## config.mk

```make
export PLATFORM = asap7
export DESIGN_NAME = mvb_tx_scheduler
export DESIGN_NICKNAME = d
export VERILOG_FILES = /design/src/rtl/mvb_tx_pkg.sv /design/src/rtl/mvb_tx_timer.sv /design/src/rtl/mvb_tx_scheduler.sv
export SDC_FILE = /design/constraint.sdc
export NUM_CORES = 1
export LEC_CHECK = 0
export BUFFER_PORTS_ARGS = -buffer_cell BUFx2_ASAP7_75t_R
export CAP_MARGIN = 20
export CORE_MARGIN = 1
export CORE_UTILIZATION = 50
export CORNER = WC
export DETAILED_ROUTE_END_ITERATION = 6
export GPL_ROUTABILITY_DRIVEN = 0
export HOLD_SLACK_MARGIN = 2.0
export PLACE_DENSITY_LB_ADDON = 0.15
export RECOVER_POWER = 50
export SYNTH_ARGS = -nofsm -noshare
export SYNTH_HDL_FRONTEND = slang
export SYNTH_SLANG_ARGS = --single-unit
```

## constraint.sdc

```tcl
# times in ps, capacitances in fF
create_clock -name clk -period 480 [get_ports clk]
set_input_delay 24 -clock clk [delete_from_list [all_inputs] [get_ports clk]]
set_output_delay 24 -clock clk [all_outputs]
set_load 10 [all_outputs]
```

## src/rtl/mvb_tx_pkg.sv

```systemverilog
// Shared types and constants for the MVB transmit scheduler.
package mvb_tx_pkg;

  // Scheduler sequencing states.
  typedef enum logic [2:0] {
    ST_IDLE      = 3'd0,
    ST_START     = 3'd1,
    ST_WAIT_DONE = 3'd2,
    ST_GAP       = 3'd3,
    ST_REJECT    = 3'd4
  } tx_state_e;

  // Frame-type encodings driven as {master_frame, slave_frame}.
  localparam logic [1:0] FT_MASTER = 2'b10;
  localparam logic [1:0] FT_SLAVE  = 2'b01;

  // Default timing, in 24 MHz clock cycles.
  localparam int PULSE_CYCLES_DEF   = 8;
  localparam int GAP_CYCLES_DEF     = 48;
  localparam int TIMEOUT_CYCLES_DEF = 40000;

  // The timer reaches zero on the last cycle of a phase, so a phase of
  // N cycles is loaded with N-1.
  function automatic logic [15:0] phase_load(input int cycles);
    return 16'(cycles - 1);
  endfunction

endpackage

```

## src/rtl/mvb_tx_timer.sv

```systemverilog
// 16-bit loadable down-counter shared by the timed scheduler phases.
module mvb_tx_timer (
  input  logic        clk,
  input  logic        rst,
  input  logic        load,
  input  logic [15:0] value,
  output logic        zero
);

  logic [15:0] count_r;

  // Load on request, otherwise count down and hold at zero.
  always_ff @(posedge clk) begin
    if (!rst) begin
      count_r <= 16'd0;
    end else if (load) begin
      count_r <= value;
    end else if (count_r != 16'd0) begin
      count_r <= count_r - 16'd1;
    end else begin
      count_r <= count_r;
    end
  end

  assign zero = (count_r == 16'd0);

endmodule

```

## src/rtl/mvb_tx_scheduler.sv

```systemverilog
// Arbitrates the MVB frame encoder between the master poller and the slave
// reply source and sequences strobe, completion wait and inter-frame gap.
module mvb_tx_scheduler
  import mvb_tx_pkg::*;
#(
  parameter int PULSE_CYCLES   = PULSE_CYCLES_DEF,
  parameter int GAP_CYCLES     = GAP_CYCLES_DEF,
  parameter int TIMEOUT_CYCLES = TIMEOUT_CYCLES_DEF
) (
  input  logic       clk,
  input  logic       rst,
  input  logic       m_req,
  input  logic [6:0] m_len,
  output logic       m_gnt,
  output logic       m_done,
  input  logic       s_req,
  input  logic [6:0] s_len,
  output logic       s_gnt,
  output logic       s_done,
  output logic       send_frame,
  output logic [6:0] data_length,
  output logic       master_frame,
  output logic       slave_frame,
  input  logic       frame_over,
  output logic       busy,
  output logic       len_err,
  output logic       timeout_err
);

  localparam logic [15:0] LOAD_PULSE   = phase_load(PULSE_CYCLES);
  localparam logic [15:0] LOAD_GAP     = phase_load(GAP_CYCLES);
  localparam logic [15:0] LOAD_TIMEOUT = phase_load(TIMEOUT_CYCLES);

  tx_state_e   state_r;
  logic        owner_slave_r;
  logic        wait_first_r;
  logic        frame_over_r;
  logic        frame_over_rr;
  logic        req_any_s;
  logic        win_slave_s;
  logic [6:0]  win_len_s;
  logic        fo_edge_s;
  logic        timer_load_s;
  logic [15:0] timer_value_s;
  logic        timer_zero_s;

  // Registered copies of frame_over for rising-edge detection.
  always_ff @(posedge clk) begin
    if (!rst) begin
      frame_over_r  <= 1'b0;
      frame_over_rr <= 1'b0;
    end else begin
      frame_over_r  <= frame_over;
      frame_over_rr <= frame_over_r;
    end
  end

  // Arbitration, edge qualification and timer reload on each phase entry.
  always_comb begin
    req_any_s     = s_req | m_req;
    win_slave_s   = s_req;
    win_len_s     = s_req ? s_len : m_len;
    // An edge registered in the first WAIT_DONE cycle happened during START.
    fo_edge_s     = frame_over_r & ~frame_over_rr & ~wait_first_r;
    timer_load_s  = 1'b0;
    timer_value_s = 16'd0;
    case (state_r)
      ST_IDLE: begin
        if (req_any_s && (win_len_s != 7'd0)) begin
          timer_load_s  = 1'b1;
          timer_value_s = LOAD_PULSE;
        end else begin
          timer_load_s  = 1'b0;
          timer_value_s = 16'd0;
        end
      end
      ST_START: begin
        if (timer_zero_s) begin
          timer_load_s  = 1'b1;
          timer_value_s = LOAD_TIMEOUT;
        end else begin
          timer_load_s  = 1'b0;
          timer_value_s = 16'd0;
        end
      end
      ST_WAIT_DONE: begin
        if (fo_edge_s || timer_zero_s) begin
          timer_load_s  = 1'b1;
          timer_value_s = LOAD_GAP;
        end else begin
          timer_load_s  = 1'b0;
          timer_value_s = 16'd0;
        end
      end
      default: begin
        timer_load_s  = 1'b0;
        timer_value_s = 16'd0;
      end
    endcase
  end

  mvb_tx_timer u_timer (
    .clk   (clk),
    .rst   (rst),
    .load  (timer_load_s),
    .value (timer_value_s),
    .zero  (timer_zero_s)
  );

  // Transmission sequencer with registered encoder and handshake outputs.
  always_ff @(posedge clk) begin
    if (!rst) begin
      state_r       <= ST_IDLE;
      owner_slave_r <= 1'b0;
      wait_first_r  <= 1'b0;
      m_gnt         <= 1'b0;
      m_done        <= 1'b0;
      s_gnt         <= 1'b0;
      s_done        <= 1'b0;
      send_frame    <= 1'b0;
      data_length   <= 7'd0;
      master_frame  <= 1'b0;
      slave_frame   <= 1'b0;
      busy          <= 1'b0;
      len_err       <= 1'b0;
      timeout_err   <= 1'b0;
    end else begin
      m_gnt        <= 1'b0;
      m_done       <= 1'b0;
      s_gnt        <= 1'b0;
      s_done       <= 1'b0;
      len_err      <= 1'b0;
      timeout_err  <= 1'b0;
      wait_first_r <= 1'b0;
      case (state_r)
        ST_IDLE: begin
          if (req_any_s) begin
            s_gnt         <= win_slave_s;
            m_gnt         <= ~win_slave_s;
            owner_slave_r <= win_slave_s;
            busy          <= 1'b1;
            if (win_len_s == 7'd0) begin
              state_r <= ST_REJECT;
              len_err <= 1'b1;
              s_done  <= win_slave_s;
              m_done  <= ~win_slave_s;
            end else begin
              state_r     <= ST_START;
              send_frame  <= 1'b1;
              data_length <= win_len_s;
              {master_frame, slave_frame} <= win_slave_s ? FT_SLAVE : FT_MASTER;
            end
          end
        end
        ST_START: begin
          if (timer_zero_s) begin
            state_r      <= ST_WAIT_DONE;
            send_frame   <= 1'b0;
            wait_first_r <= 1'b1;
          end
        end
        ST_WAIT_DONE: begin
          if (fo_edge_s) begin
            state_r <= ST_GAP;
            s_done  <= owner_slave_r;
            m_done  <= ~owner_slave_r;
          end else if (timer_zero_s) begin
            state_r     <= ST_GAP;
            timeout_err <= 1'b1;
            s_done      <= owner_slave_r;
            m_done      <= ~owner_slave_r;
          end
        end
        ST_GAP: begin
          if (timer_zero_s) begin
            state_r      <= ST_IDLE;
            busy         <= 1'b0;
            data_length  <= 7'd0;
            master_frame <= 1'b0;
            slave_frame  <= 1'b0;
          end
        end
        ST_REJECT: begin
          state_r <= ST_IDLE;
          busy    <= 1'b0;
        end
        default: begin
          state_r      <= ST_IDLE;
          busy         <= 1'b0;
          send_frame   <= 1'b0;
          data_length  <= 7'd0;
          master_frame <= 1'b0;
          slave_frame  <= 1'b0;
        end
      endcase
    end
  end

endmodule
```

==> flow_summary.yaml <==
drt:
  antenna_left: 0
  dr.pass1.iters: 4
  drc: 0
  routed_via_density: 6.856
  wire_per_inst_um: 1.688
  vias: 2331
  drt_iter0_drc: 67
  finalWirelength_um: 574
cts:
  clk_latency_ps: 79
  cts.sinks: 40
  cts_made_buffers: 5
  clock_path_buffers: 2
  root_buffer: "BUFx2"
  clk_pin_slew_ps: 54
  htreeDepth: 2
  post_cts_resize_count: 0
  tritoncts: "built"
power:
  ir_drop_uv: 3904
  power_density_nw_per_um2: 10970
  power_uw: 392.0
  p_leak_uw: 0.4244
outcome:
  status: "finished clean"
die:
  fp.dieArea_um2: 100.7
  core_um2: 62.58
  die_width_um: 10.04
  fp-row-count: 29
  die_height_um: 10.04
  io_pins: 36
  start_util_pct: 51.61
synthesis:
  synth_common_cells: "DFFHQNx1, INVx1, AND2x2, AND3x1, BUFx2"
  synthTopCellsByArea: "DFFHQNx1, AND2x2, AND3x1"
  syn_area_um2: 32.30
  syn-num-nets: 273
  yosys.area.top_type: "DFFHQNx1"
  synth-seq-cells: 40
  syn_avg_cell_area_um2: 0.1271
  synthFlopType: "DFFHQNx1"
  synth.distinct_cells: 32
  postSynthCellCount: 254
  synth_top_area_share_pct: 36.12
  yosysMostFrequentCell: "DFFHQNx1"
  async_reset_ff_share_pct: 0
  yosysSeqAreaShare_pct: 36.12
  ys_warn_count: 1
global_route:
  grtUsageTotal_pct: 7.170
  grt_remaining_overflow: 0
  grt_max_degree: 21
  grt_pass1_vias: 2159
  grt_pass1_wl_um: 942
placed_design:
  placedCellCount: 322
  portBuffers: 35
  dpl_cell_area_um2: 34.37
  hpwl_um: 425
timing:
  fin_tns_setup_ps: 0
  clock.fmax_ghz: 2.282
  tightest_slew_ps: 103.8
  rsz0062_at_grt: "false"
  slew_headroom_pct: 67.55
  finClkSkew_ps: 7.768
  setup_violations: 0
  final_max_slew_viol_count: 0
  period_minus_slack_ps: 438.3
  timing.final.hold_violations: 0
  period_share_pct: 91.31
hold_path:
  holdCritPathClass: "in2reg"
setup_path:
  critical_path_arrival_ps: 517
  path_max_fanout: 8
  critPathKind: "reg2reg"
  cp-end-kind: "register"
  cp-start-kind: "register"
  cp_data_required_time_ps: 558
finish:
  finalInstanceArea_um2: 35.72
  n_antenna_cell: 0
  final_nets: 300
  areaGrowthSynthToFinish_pct: 10.61
  postLayoutCoreUtil_pct: 57.08
  layoutNonFillerInstCount: 340
  drive_gt1_share_pct: 43.62
flow_run:
  maxCapViolCount: 0
-- area by class of cell --
cell class	instances	area [um2]
timing repair buffer	51	3.718
clock buffer	8	0.6269
fill	339	26.86
tap	58	1.691
multi-input combinational	156	16.84
inverter	27	1.181
sequential	40	11.66
-- path summary, 6_finish.rpt --
check                                  start                          end  slack (ps)  depth (start not counted)
max          u_timer.count_r[1]$_SDFFE_PN0P_  data_length[3]$_SDFFE_PN0P_          42                          5
min reg2reg          frame_over_r$_SDFF_PN0_     frame_over_rr$_SDFF_PN0_          99                          2
max reg2reg  u_timer.count_r[1]$_SDFFE_PN0P_  data_length[3]$_SDFFE_PN0P_          42                          5
min                               frame_over      frame_over_r$_SDFF_PN0_          19                          4
-- placed cells by master, fill, tap and decap left out, types with 3 or more instances in the layout --
| master | count |
|---|---|
| OA21x2 | 11 |
| OA211x2 | 14 |
| AND3x1 | 19 |
| BUFx2 | 58 |
| OAI21x1 | 5 |
| NOR2x1 | 7 |
| AOI21x1 | 6 |
| XNOR2x2 | 9 |
| OR4x1 | 3 |
| AND4x1 | 12 |
| AND5x1 | 5 |
| NAND2x1 | 7 |
| DFFHQNx1 | 40 |
| AND2x2 | 19 |
| AO21x1 | 14 |
| INVx1 | 27 |
| AO32x1 | 8 |
-- routing by layer --
metal  wire length, um  track usage [%]  up-vias
M7                   0                0        -
M6                   0                0        0
M5                  24            2.213        0
M4                  50            2.694       26
M3                 249            12.63      111
M2                 250            17.62     1256
M1                   -                -      938
-- logic make-up after synthesis --
kind of cell,synth area share (%)
buffers and inverters,11.74
AOI/OAI and AO/OA,24.33
xor gates and xnor gates,4.966
DFF,36.12
and+or+nand+nor,22.84
-- worst max-delay path, stage by stage, from the launching register on --
cell and delay [ps]:
DFFHQNx1 102, AND4x1 91, NAND2x1 42, OR4x1 85, AND3x2 50, AO33x2 66
-- metrics by stage --
step / hold slack (ps) / setup WS, ps
after global routing: 12.90 / 32.46
final: 18.75 / 41.72
after floorplan: 29.37 / 64.03
after detailed placement: 59.46 / 52.33
after global placement: 59.14 / 59.21
after CTS: 15.48 / 47.40
-- where the power goes --
group | leakage, uW | total, uW | switching [uW] | internal (uW)
sequential | 0.107 | 128 | 15.0 | 113
clock | 0.00849 | 38.2 | 23.8 | 14.4
combinational | 0.309 | 226 | 122 | 104
total | 0.424 | 392 | 161 | 231
-- registers in the layout, indices dropped and copies added, names as in the netlist --
register and cells:
state_r 3, u_timer.count_r 16, wait_first_r 1, master_frame 1, busy 1, len_err 1
timeout_err 1, frame_over_rr 1, m_done 1, send_frame 1, m_gnt 1, owner_slave_r 1
s_done 1, s_gnt 1, data_length 7, frame_over_r 1, slave_frame 1
-- timing repair --
item                       4_1_cts  5_1_grt
setup buffers                    0        0
hold endpoints to repair         8        0
hold buffers                    10        0
setup endpoints to repair        0        0
No activity file was read; power rests on OpenSTA's default activity.
